File: src/rtl/elevator_scheduler.sv
`default_nettype none
// ============================================================================
// Module   : elevator_scheduler
// Purpose  : Multi-request elevator car controller. Hall requests
//            (src, dest, dir) are stored in MAX_REQ slots and one car is
//            driven with a SCAN (collective) policy. Per-floor travel time
//            and door dwell are modelled internally.
// Revision : 1.0 - initial release
// ----------------------------------------------------------------------------
// Ports
//   clk        in   system clock, all logic on posedge
//   rst_n      in   synchronous active-low reset
//   req_valid  in   request present
//   req_src    in   pickup floor
//   req_dest   in   destination floor
//   req_dir    in   1 = up, 0 = down
//   req_ready  out  at least one slot is free
//   req_slot   out  lowest free slot index (valid while req_ready)
//   req_err    out  1-cycle pulse: last offered request was illegal
//   ev_floor   out  current car floor
//   ev_door    out  1 = door open
//   ev_dir     out  00 stopped, 01 moving up, 10 moving down
//   done_mask  out  1-cycle pulse per slot whose passenger alighted
//   busy       out  any slot in use or car not idle
// ============================================================================
module elevator_scheduler #(
    parameter int FLOORS      = 8,
    parameter int FLOOR_W     = 3,
    parameter int MAX_REQ     = 4,
    parameter int MOVE_CYCLES = 4,
    parameter int DOOR_CYCLES = 6,
    // Derived slot index width; leave at its default.
    parameter int SLOT_W      = (MAX_REQ > 1) ? $clog2(MAX_REQ) : 1
) (
    input  logic                 clk,
    input  logic                 rst_n,
    input  logic                 req_valid,
    input  logic [FLOOR_W-1:0]   req_src,
    input  logic [FLOOR_W-1:0]   req_dest,
    input  logic                 req_dir,
    output logic                 req_ready,
    output logic [SLOT_W-1:0]    req_slot,
    output logic                 req_err,
    output logic [FLOOR_W-1:0]   ev_floor,
    output logic                 ev_door,
    output logic [1:0]           ev_dir,
    output logic [MAX_REQ-1:0]   done_mask,
    output logic                 busy
);

    localparam int c_MOVE_W = $clog2(MOVE_CYCLES + 1);
    localparam int c_DOOR_W = $clog2(DOOR_CYCLES + 1);

    localparam logic [FLOOR_W:0]    c_FLOORS_EXT = (FLOOR_W+1)'(FLOORS);
    localparam logic [FLOOR_W-1:0]  c_TOP_FLOOR  = FLOOR_W'(FLOORS - 1);
    localparam logic [c_MOVE_W-1:0] c_MOVE_LAST  = c_MOVE_W'(MOVE_CYCLES - 1);
    localparam logic [c_DOOR_W-1:0] c_DOOR_LAST  = c_DOOR_W'(DOOR_CYCLES - 1);

    // Slot life cycle
    localparam logic [1:0] c_SLOT_FREE = 2'd0;
    localparam logic [1:0] c_SLOT_WAIT = 2'd1;
    localparam logic [1:0] c_SLOT_RIDE = 2'd2;

    // Car states
    localparam logic [1:0] c_ST_IDLE    = 2'd0;
    localparam logic [1:0] c_ST_MOVE_UP = 2'd1;
    localparam logic [1:0] c_ST_MOVE_DN = 2'd2;
    localparam logic [1:0] c_ST_DOOR    = 2'd3;

    logic [1:0]          r_state;
    logic [1:0]          w_state_nxt;
    logic                r_last_dir;
    logic                w_last_dir_nxt;

    logic [1:0]          r_slot_st [MAX_REQ];
    logic [FLOOR_W-1:0]  r_src     [MAX_REQ];
    logic [FLOOR_W-1:0]  r_dest    [MAX_REQ];

    logic [c_MOVE_W-1:0] r_move_cnt;
    logic [c_DOOR_W-1:0] r_door_cnt;
    logic [FLOOR_W-1:0]  r_ev_floor;
    logic                r_req_err;
    logic [MAX_REQ-1:0]  r_done_mask;

    logic [MAX_REQ-1:0]  w_free;
    logic [MAX_REQ-1:0]  w_board;
    logic [MAX_REQ-1:0]  w_alight;
    logic [SLOT_W-1:0]   w_req_slot;
    logic                w_legal;
    logic                w_accept;

    logic [FLOORS-1:0]   w_stop_at;
    logic [FLOOR_W-1:0]  w_floor_up1;
    logic [FLOOR_W-1:0]  w_floor_dn1;
    logic                w_stop_here;
    logic                w_stop_up1;
    logic                w_stop_dn1;
    logic                w_ahead_up;
    logic                w_ahead_dn;

    logic                w_at_top;
    logic                w_at_bot;
    logic                w_moving;
    logic                w_move_last;
    logic                w_step_up;
    logic                w_step_dn;
    logic                w_door_activity;

    // ------------------------------------------------------------------
    // Per-slot status. Boarding/alighting only happens with the door open
    // and is judged on the pre-edge slot state, so one slot never boards
    // and alights on the same edge.
    // ------------------------------------------------------------------
    for (genvar gi = 0; gi < MAX_REQ; gi++) begin : g_slot
        assign w_free[gi]   = (r_slot_st[gi] == c_SLOT_FREE);
        assign w_board[gi]  = (r_state == c_ST_DOOR) &&
                              (r_slot_st[gi] == c_SLOT_WAIT) &&
                              (r_src[gi] == r_ev_floor);
        assign w_alight[gi] = (r_state == c_ST_DOOR) &&
                              (r_slot_st[gi] == c_SLOT_RIDE) &&
                              (r_dest[gi] == r_ev_floor);
    end

    // Lowest free slot: descending scan so the smallest index wins.
    always_comb begin
        w_req_slot = '0;
        for (int i = MAX_REQ - 1; i >= 0; i--) begin
            if (w_free[i]) begin
                w_req_slot = SLOT_W'(i);
            end
        end
    end

    assign w_legal  = (req_src != req_dest) &&
                      ({1'b0, req_src}  < c_FLOORS_EXT) &&
                      ({1'b0, req_dest} < c_FLOORS_EXT) &&
                      ((req_dest > req_src) == req_dir);
    // req_ready comes from registered slot state, so a slot freed on this
    // edge is only offered from the next cycle on.
    assign w_accept = req_valid && (|w_free) && w_legal;

    // ------------------------------------------------------------------
    // Stop map: a floor is a stop if someone waits there or rides to it.
    // ------------------------------------------------------------------
    always_comb begin
        w_stop_at = '0;
        for (int f = 0; f < FLOORS; f++) begin
            for (int i = 0; i < MAX_REQ; i++) begin
                if (((r_slot_st[i] == c_SLOT_WAIT) && (r_src[i]  == FLOOR_W'(f))) ||
                    ((r_slot_st[i] == c_SLOT_RIDE) && (r_dest[i] == FLOOR_W'(f)))) begin
                    w_stop_at[f] = 1'b1;
                end
            end
        end
    end

    assign w_floor_up1 = r_ev_floor + FLOOR_W'(1);
    assign w_floor_dn1 = r_ev_floor - FLOOR_W'(1);

    always_comb begin
        w_stop_here = 1'b0;
        w_stop_up1  = 1'b0;
        w_stop_dn1  = 1'b0;
        w_ahead_up  = 1'b0;
        w_ahead_dn  = 1'b0;
        for (int f = 0; f < FLOORS; f++) begin
            if (w_stop_at[f]) begin
                if (FLOOR_W'(f) == r_ev_floor)  w_stop_here = 1'b1;
                if (FLOOR_W'(f) >  r_ev_floor)  w_ahead_up  = 1'b1;
                if (FLOOR_W'(f) <  r_ev_floor)  w_ahead_dn  = 1'b1;
                if (FLOOR_W'(f) == w_floor_up1) w_stop_up1  = 1'b1;
                if (FLOOR_W'(f) == w_floor_dn1) w_stop_dn1  = 1'b1;
            end
        end
    end

    // ------------------------------------------------------------------
    // Motion helpers. The end-floor guards keep the car inside the shaft
    // even if a move state were ever entered with nothing ahead.
    // ------------------------------------------------------------------
    assign w_at_top    = (r_ev_floor == c_TOP_FLOOR);
    assign w_at_bot    = (r_ev_floor == '0);
    assign w_moving    = ((r_state == c_ST_MOVE_UP) && !w_at_top) ||
                         ((r_state == c_ST_MOVE_DN) && !w_at_bot);
    assign w_move_last = (r_move_cnt == c_MOVE_LAST);
    assign w_step_up   = (r_state == c_ST_MOVE_UP) && !w_at_top && w_move_last;
    assign w_step_dn   = (r_state == c_ST_MOVE_DN) && !w_at_bot && w_move_last;

    // Anything happening at the open door restarts the dwell.
    assign w_door_activity = (|w_board) || (|w_alight) ||
                             (w_accept && (req_src == r_ev_floor));

    // ------------------------------------------------------------------
    // Car FSM: state register
    // ------------------------------------------------------------------
    always_ff @(posedge clk) begin
        if (!rst_n) begin
            r_state    <= c_ST_IDLE;
            r_last_dir <= 1'b1;
        end else begin
            r_state    <= w_state_nxt;
            r_last_dir <= w_last_dir_nxt;
        end
    end

    // ------------------------------------------------------------------
    // Car FSM: next state
    // ------------------------------------------------------------------
    always_comb begin
        w_state_nxt    = r_state;
        w_last_dir_nxt = r_last_dir;
        case (r_state)
            c_ST_IDLE: begin
                if (w_stop_here) begin
                    w_state_nxt = c_ST_DOOR;
                end else if (r_last_dir ? w_ahead_up : w_ahead_dn) begin
                    w_state_nxt = r_last_dir ? c_ST_MOVE_UP : c_ST_MOVE_DN;
                end else if (r_last_dir ? w_ahead_dn : w_ahead_up) begin
                    w_state_nxt    = r_last_dir ? c_ST_MOVE_DN : c_ST_MOVE_UP;
                    w_last_dir_nxt = !r_last_dir;
                end
            end
            c_ST_MOVE_UP: begin
                if (w_at_top) begin
                    w_state_nxt = c_ST_IDLE;
                end else if (w_move_last) begin
                    // Without a stop on the new floor, "ahead of old floor"
                    // equals "ahead of new floor".
                    if (w_stop_up1)      w_state_nxt = c_ST_DOOR;
                    else if (w_ahead_up) w_state_nxt = c_ST_MOVE_UP;
                    else                 w_state_nxt = c_ST_IDLE;
                end
            end
            c_ST_MOVE_DN: begin
                if (w_at_bot) begin
                    w_state_nxt = c_ST_IDLE;
                end else if (w_move_last) begin
                    if (w_stop_dn1)      w_state_nxt = c_ST_DOOR;
                    else if (w_ahead_dn) w_state_nxt = c_ST_MOVE_DN;
                    else                 w_state_nxt = c_ST_IDLE;
                end
            end
            c_ST_DOOR: begin
                if (!w_door_activity && (r_door_cnt == c_DOOR_LAST)) begin
                    w_state_nxt = c_ST_IDLE;
                end
            end
            default: w_state_nxt = c_ST_IDLE;
        endcase
    end

    // ------------------------------------------------------------------
    // Car FSM: outputs
    // ------------------------------------------------------------------
    always_comb begin
        ev_door = 1'b0;
        ev_dir  = 2'b00;
        case (r_state)
            c_ST_MOVE_UP: ev_dir  = 2'b01;
            c_ST_MOVE_DN: ev_dir  = 2'b10;
            c_ST_DOOR:    ev_door = 1'b1;
            default:      ev_dir  = 2'b00;
        endcase
    end

    // ------------------------------------------------------------------
    // Travel timer and floor position
    // ------------------------------------------------------------------
    always_ff @(posedge clk) begin
        if (!rst_n) begin
            r_move_cnt <= '0;
            r_ev_floor <= '0;
        end else begin
            if (w_moving) begin
                r_move_cnt <= w_move_last ? '0 : r_move_cnt + c_MOVE_W'(1);
            end else begin
                r_move_cnt <= '0;
            end
            if (w_step_up) begin
                r_ev_floor <= w_floor_up1;
            end else if (w_step_dn) begin
                r_ev_floor <= w_floor_dn1;
            end
        end
    end

    // ------------------------------------------------------------------
    // Door dwell timer: counts quiet cycles while the door is open.
    // ------------------------------------------------------------------
    always_ff @(posedge clk) begin
        if (!rst_n) begin
            r_door_cnt <= '0;
        end else if ((r_state != c_ST_DOOR) || w_door_activity ||
                     (r_door_cnt == c_DOOR_LAST)) begin
            r_door_cnt <= '0;
        end else begin
            r_door_cnt <= r_door_cnt + c_DOOR_W'(1);
        end
    end

    // ------------------------------------------------------------------
    // Request slots, completion pulses and error pulse
    // ------------------------------------------------------------------
    always_ff @(posedge clk) begin
        if (!rst_n) begin
            for (int i = 0; i < MAX_REQ; i++) begin
                r_slot_st[i] <= c_SLOT_FREE;
                r_src[i]     <= '0;
                r_dest[i]    <= '0;
            end
            r_done_mask <= '0;
            r_req_err   <= 1'b0;
        end else begin
            r_done_mask <= w_alight;
            r_req_err   <= req_valid && !w_legal;
            for (int i = 0; i < MAX_REQ; i++) begin
                if (w_accept && (w_req_slot == SLOT_W'(i))) begin
                    r_slot_st[i] <= c_SLOT_WAIT;
                    r_src[i]     <= req_src;
                    r_dest[i]    <= req_dest;
                end else if (w_board[i]) begin
                    r_slot_st[i] <= c_SLOT_RIDE;
                end else if (w_alight[i]) begin
                    r_slot_st[i] <= c_SLOT_FREE;
                end
            end
        end
    end

    assign req_ready = |w_free;
    assign req_slot  = w_req_slot;
    assign req_err   = r_req_err;
    assign ev_floor  = r_ev_floor;
    assign done_mask = r_done_mask;
    assign busy      = (~&w_free) || (r_state != c_ST_IDLE);

endmodule
`default_nettype wire

File: config.mk
export PLATFORM = asap7
export DESIGN_NAME = elevator_scheduler
export DESIGN_NICKNAME = d
export VERILOG_FILES = /design/src/rtl/elevator_scheduler.sv
export SDC_FILE = /design/constraint.sdc
export NUM_CORES = 1
export LEC_CHECK = 0
export BUFFER_PORTS_ARGS = -buffer_cell BUFx4_ASAP7_75t_R
export CAP_MARGIN = 20
export CORE_MARGIN = 0.75
export CORE_UTILIZATION = 45
export CORNER = TC
export CTS_CLUSTER_SIZE = 12
export DETAILED_ROUTE_END_ITERATION = 10
export GPL_ROUTABILITY_DRIVEN = 0
export PLACE_DENSITY_LB_ADDON = 0.3
export SETUP_SLACK_MARGIN = 10.0
export SLEW_MARGIN = 20
export SYNTH_ARGS = -nofsm -noshare
export SYNTH_HDL_FRONTEND = slang
export SYNTH_SLANG_ARGS = --single-unit
File: constraint.sdc
# times in ps, capacitances in fF
create_clock -name clk -period 380 [get_ports clk]
set_input_delay 38 -clock clk [delete_from_list [all_inputs] [get_ports clk]]
set_output_delay 38 -clock clk [all_outputs]
set_load 5 [all_outputs]
Yosys cells after proc, flatten, opt, wreduce, memory -nomap -nowiden
Memories as Yosys holds them, arrays and structs flattened.
Cells that the tools add are included.
W data, S select, Z words.
{"block": "totals", "ff_bits": 17, "mem_bits_rw": 32, "input_bits": 10, "output_inout_bits": 15, "wordCells": 530, "memories": 3}
{"name": "r_dest", "depth": 4, "width": 3, "read_ports": 4, "rd_ports_with_merged_regs": 0, "write_ports": 4, "line_no": "77", "rtl": "logic [FLOOR_W-1:0] r_dest [MAX_REQ];"}
{"name": "r_src", "depth": 4, "width": 3, "read_ports": 4, "rd_ports_with_merged_regs": 0, "write_ports": 4, "line_no": "76", "rtl": "logic [FLOOR_W-1:0] r_src [MAX_REQ];"}
{"name": "r_slot_st", "depth": 4, "width": 2, "read_ports": 4, "rd_ports_with_merged_regs": 0, "write_ports": 4, "line_no": "75", "rtl": "logic [1:0] r_slot_st [MAX_REQ];"}
{"block": "op_classes", "n_addsub": 4, "magnitude_cmp": 15, "n_eq_ne": 110, "mux": 202, "bitwise_logic": 24, "reduce_logical": 165}
{"op": "$mux W1", "count": 161}
{"op": "$eq A3 B3 Y1 const B", "count": 34}
{"op": "$logic_and A1 B1 Y1", "count": 94}
{"op": "$mux W2", "count": 29}
{"op": "$eq A3 B2 Y1 const B", "count": 17}
{"op": "$logic_or A1 B1 Y1", "count": 38}
{"op": "$eq A3 B3 Y1 const A", "count": 12}
{"op": "$logic_not A3 Y1", "count": 11}
{"op": "$mux W3", "count": 10}
{"op": "$eq A3 B3 Y1", "count": 9}
{"op": "$eq A3 B1 Y1 const B", "count": 8}
{"op": "$or A1 B1 Y1", "count": 20}
{"op": "$eq A2 B3 Y1 const A", "count": 6}
{"op": "$eq A2 B2 Y1 const B", "count": 8}
{"op": "$eq A2 B1 Y1 const B", "count": 6}
{"op": "$gt A3 B3 Y1 const A", "count": 4}
{"op": "$logic_not A2 Y1", "count": 6}
{"op": "$reduce_and A4 Y1", "count": 3}
{"op": "$reduce_or A4 Y1", "count": 3}
{"op": "$add A3 B1 Y3 const B", "count": 3}
{"op": "$eq A1 B3 Y1 const A", "count": 3}
{"op": "$lt A3 B3 Y1 const A", "count": 3}
{"op": "$pmux W2 S4", "count": 1}
{"op": "$gt A2 B3 Y1 const A", "count": 2}
{"op": "17 further kinds", "count": 29}

Logic depth before layout (Yosys ltp)
An unclocked memory read counts as a cell.
{"block": "logic_depth", "word_depth": 27, "mapped_depth": 10, "mapped_depth_nobuf": 9}

Worst setup path before layout
OpenSTA, ideal clock, no wires.
{"block": "synth_timing", "path_type": "register to register", "startpoint": "memory r_dest[3][2]", "endpoint": "register r_state[1]", "setup_ps": 6.8, "t_arrival_ps": 409.6, "required_ps": 373.2, "setup_slack_ps": -36.4, "path_stages_with_launch": 10, "path_buffers": 0, "synth_period_minus_slack_ps": 416.4, "cell_sequence": "DFFHQNx1 > INVx1 > AND5x1 > OR4x1 > OR5x1 > AO222x2 > OR4x1 > OR4x1 > AO21x1 > OA211x2"}
{"element": "start: declaration", "line_no": "77"}
{"element": "end signal: assignment", "line_no": "198", "rtl": "r_state <= c_ST_IDLE;"}
{"element": "end signal: assignment", "line_no": "201", "rtl": "r_state <= w_state_nxt;"}
{"element": "end: declaration", "line_no": "70", "rtl": "logic [1:0] r_state;"}

==> results.rst <==
.. list-table::
   :header-rows: 1

   * - Metric
     - Value
   * - Core outline area
     - 126 um^2
   * - Setup repair after global routing missed its margin
     - true
   * - Drt initial violations
     - 88
   * - Maximum resistive drop on vdd
     - between 2 and 2.5 mV
   * - Final worst-path setup slack
     - -24.2 ps
   * - Synth Area per Inst
     - between 0.1 and 0.15 um^2
   * - Wire length on M4
     - between 150 and 200 um
   * - Slew at the pin with the worst max-slew slack
     - ~100 ps
   * - Count of buffers inserted at the top-level ports
     - 24
   * - Outcome
     - finished with violations
   * - Starting density of the core
     - 0.465
   * - Wire length of the first global-routing pass
     - approximately 2200 um
   * - Number of global-route vias before repair
     - 4463
   * - Clock tree from TritonCTS
     - built
   * - Path type of the worst setup path
     - reg -> reg
   * - Count of yosys warnings during synthesis
     - 1
   * - Data required time at the worst endpoint
     - between 400 and 500 ps
   * - Aggregate routed wire length
     - 1430 um
   * - Min Clock Period, post-route
     - around 400 ps
   * - Die boundary width
     - 12.9 um
   * - Violated checks
     - negative setup slack
   * - Fmax
     - 2470 MHz
   * - Startpoint of the tightest hold check path
     - req_dest[2]
   * - Count of pins over their slew limit
     - 0
   * - Lkg Pwr
     - between 70 and 80 nW
   * - Fraction of registers with async set/reset
     - 0
   * - Overall via count from detail_route
     - slightly above 5000
   * - TNS Setup
     - -45.1 ps
   * - DP HPWL
     - ~1100 um
   * - Kind of launch point of the worst setup path
     - register
   * - Number of buffers added to fix hold violations after cts
     - 0
   * - Combined global-route utilization of all metal layers
     - 0.107
   * - Antenna diode instance count
     - 0
   * - Count of clock tree sinks
     - a little under 50
   * - Average detailed-routed wire length per instance
     - about 2.2 um
   * - Path class of the lowest-slack min-delay path
     - in -> reg
   * - Drt via density
     - between 7 and 8
   * - Final setup viols
     - 2
   * - Count of different cell masters after synthesis
     - 43
   * - Die Area
     - 166 um^2
   * - Count of non-filler cells in the finished layout
     - ~640
   * - Library cell occupying the most area in the post-synthesis netlist
     - DFFHQNx1_ASAP7_75t_R
   * - DRT M2 WL
     - 532 um
   * - Syn nets
     - a little under 500
   * - Flip-flop and latch count after synthesis
     - between 40 and 50
   * - Remaining global-route overflow
     - 0
   * - Endpoint kind of the worst setup timing path
     - register
   * - Slew Limit Headroom
     - 0.681
   * - Commonest cells post-synth
     - 50 x INVx1_ASAP7_75t_R, 49 x DFFHQNx1_ASAP7_75t_R, 39 x NAND2x1_ASAP7_75t_R
   * - Synth Instances
     - 480
   * - Ratio of cells with drive above 1 in the final layout
     - 0.410
   * - Clock insertion delay at the later pin of the skew report
     - around 63 ps
   * - Syn Std Cell Area
     - 58.4 um^2
   * - Share of the clock period used by the worst path after layout
     - 1.06
   * - Tightest hold margin
     - 8.55 ps
   * - Critical path origin
     - r_slot_st[3][0]$_SDFFCE_PP0P_
   * - Post-synthesis sequential area ratio
     - 0.245
   * - Reg-to-Reg Start
     - r_slot_st[3][0]$_SDFFCE_PP0P_
   * - Clock input transition at the sequential cells of the worst setup and hold paths
     - 31 ps
   * - Number of routed nets with antenna violations
     - 0
   * - Number of placement rows
     - 41
   * - Synth Flop Type
     - DFFHQNx1_ASAP7_75t_R
   * - Worst-case register-to-register setup slack
     - -24 ps
   * - Remaining DRCs
     - 0
   * - Capturing point of the worst reg2reg path
     - r_state[1]$_SDFFE_PN0P_
   * - Area overhead of the layout relative to synthesis
     - 17.0%
   * - Worst-path fanout max
     - 7
   * - Share of Yosys cell area claimed by the top area cell type
     - 0.245
   * - Number of levels the H-tree was split into
     - 2
   * - First-pass iteration count of the detailed router
     - 4
   * - Placed Instances
     - between 600 and 700
   * - Worst Reg-to-Reg Cells
     - 9
   * - Fin nets
     - 565
   * - Most area-consuming cells after synthesis
     - DFFHQNx1_ASAP7_75t_R 24%, XOR2x2_ASAP7_75t_R 7.4%, NAND2x1_ASAP7_75t_R 5.8%
   * - Pin count of the biggest net entering global routing
     - 38
   * - Total CTS buffers
     - 5
   * - Chip Height
     - between 10 and 15 um
   * - Clk buf depth
     - 2
   * - Cell with the most instances after synthesis
     - INVx1_ASAP7_75t_R
   * - CP arrival
     - between 400 and 500 ps
   * - Clock tree root buffer cell
     - BUFx4_ASAP7_75t_R
   * - Boundary Pins
     - 25
   * - Amount of wire on M3 after detailed routing
     - just over 700 um
   * - Final Hold Violating Endpoints
     - 0
   * - Crit path capture
     - r_state[1]$_SDFFE_PN0P_
   * - Power per standard cell area
     - 5310 mW/mm^2
   * - MaxCap Viol Count
     - 0
   * - Clk_skew
     - around 4.9 ps
## cell type report
class | instances | area, um^2
clock buffers | 6 | 0.948
clock inverters | 2 | 0.175
fillers | 678 | 57.2
inverters | 51 | 2.26
multi-input cells | 340 | 37.6
flip-flops and latches | 49 | 14.3
well taps | 82 | 2.39
repair buffers | 108 | 10.6
## worst min path at each step
stage | to | slack [ps] | cells after the start
final | r_dest[1][2]$_SDFFCE_PN0P_ | 9 | 2
after global routing | r_dest[1][2]$_SDFFCE_PN0P_ | 6 | 2
after CTS | r_dest[1][2]$_SDFFCE_PN0P_ | 7 | 2
after detailed placement | r_move_cnt[0]$_SDFF_PP0_ | 62 | 1
after global placement | r_move_cnt[0]$_SDFF_PP0_ | 60 | 1
after floorplan | r_dest[1][0]$_SDFFCE_PN0P_ | 45 | 1
## through the flow
step / setup slack (ps) / cell area [um^2] / power (mW) / utilization
finish: -24.2 / 68.3 / 0.363 / 0.544
global route: -28.8 / 68.3 / 0.373 / 0.544
CTS: -21.6 / 67.7 / 0.363 / 0.539
detailed placement: -22.9 / 66.5 / 0.259 / 0.529
global placement: -15.0 / 66.5 / 0.259 / 0.529
floorplan: -21.9 / 58.4 / 0.234 / -
## registers in the layout, indices dropped and copies added, names as in the netlist
name,flops
ev_floor,3
done_mask,4
r_state,2
r_last_dir,1
r_dest,12
r_slot_st,8
r_door_cnt,3
r_move_cnt,3
r_src,12
req_err,1
## routing by layer
layer,track usage,vias to the layer above,part of all wire
M4,0.0314,51,0.11
M6,0,0,0
M1,-,1945,-
M5,0.0260,0,0.025
M7,0,-,0
M3,0.217,376,0.49
M2,0.244,2727,0.37
## critical path: stages (launching register included)
cell	delay (ps)
DFFHQNx1_ASAP7_75t_R	76
INVx1_ASAP7_75t_R	22
AND5x1_ASAP7_75t_R	30
OR4x2_ASAP7_75t_R	46
OR2x4_ASAP7_75t_R	37
AO32x1_ASAP7_75t_R	31
OR4x2_ASAP7_75t_R	50
OR4x1_ASAP7_75t_R	48
AO21x1_ASAP7_75t_R	24
OA211x2_ASAP7_75t_R	34
## where the power goes
part	total, mW	switching [mW]	leakage, nW	internal (mW)
Combinational	0.0915	0.0476	66.9	0.0438
Clock	0.109	0.0557	1.52	0.0529
Sequential	0.163	0.00373	10.9	0.159
## layout by cell type, fill, tap and decap left out, types with 2 or more instances in the layout
master / n
AND3x1_ASAP7_75t_R: 16
AOI211x1_ASAP7_75t_R: 3
DFFHQNx2_ASAP7_75t_R: 2
AND4x2_ASAP7_75t_R: 7
BUFx3_ASAP7_75t_R: 71
OR4x1_ASAP7_75t_R: 29
BUFx6f_ASAP7_75t_R: 12
AO222x2_ASAP7_75t_R: 4
AO22x1_ASAP7_75t_R: 12
INVx3_ASAP7_75t_R: 2
AND5x1_ASAP7_75t_R: 21
AOI21x1_ASAP7_75t_R: 4
AND2x2_ASAP7_75t_R: 21
OA21x2_ASAP7_75t_R: 8
XOR2x2_ASAP7_75t_R: 27
OA211x2_ASAP7_75t_R: 17
OR5x2_ASAP7_75t_R: 3
NOR2x1_ASAP7_75t_R: 15
NAND2x1_ASAP7_75t_R: 39
AND4x1_ASAP7_75t_R: 19
OR3x1_ASAP7_75t_R: 18
DFFHQNx1_ASAP7_75t_R: 47
NOR3x1_ASAP7_75t_R: 2
XNOR2x2_ASAP7_75t_R: 6
OR2x2_ASAP7_75t_R: 9
AO32x1_ASAP7_75t_R: 13
OR4x2_ASAP7_75t_R: 4
OR5x1_ASAP7_75t_R: 19
AO21x1_ASAP7_75t_R: 11
BUFx4_ASAP7_75t_R: 29
OAI22x1_ASAP7_75t_R: 2
AO221x1_ASAP7_75t_R: 2
OAI21x1_ASAP7_75t_R: 3
INVx1_ASAP7_75t_R: 50
## cells by family after synthesis
logic type / Yosys count / synth area share
xor+xnor: 33 / 0.0907
buf+inv: 91 / 0.111
simple gates: 225 / 0.382
compound gates: 82 / 0.171
flops: 49 / 0.245
## what timing repair did
item | in CTS | in global routing
gates cloned | 0 | 0
resized for setup | 3 | 2
pin swaps | 5 | 10
setup endpoints to repair | 3 | 3
setup buffers | 0 | 6
(Power assumes the default switching activity.)
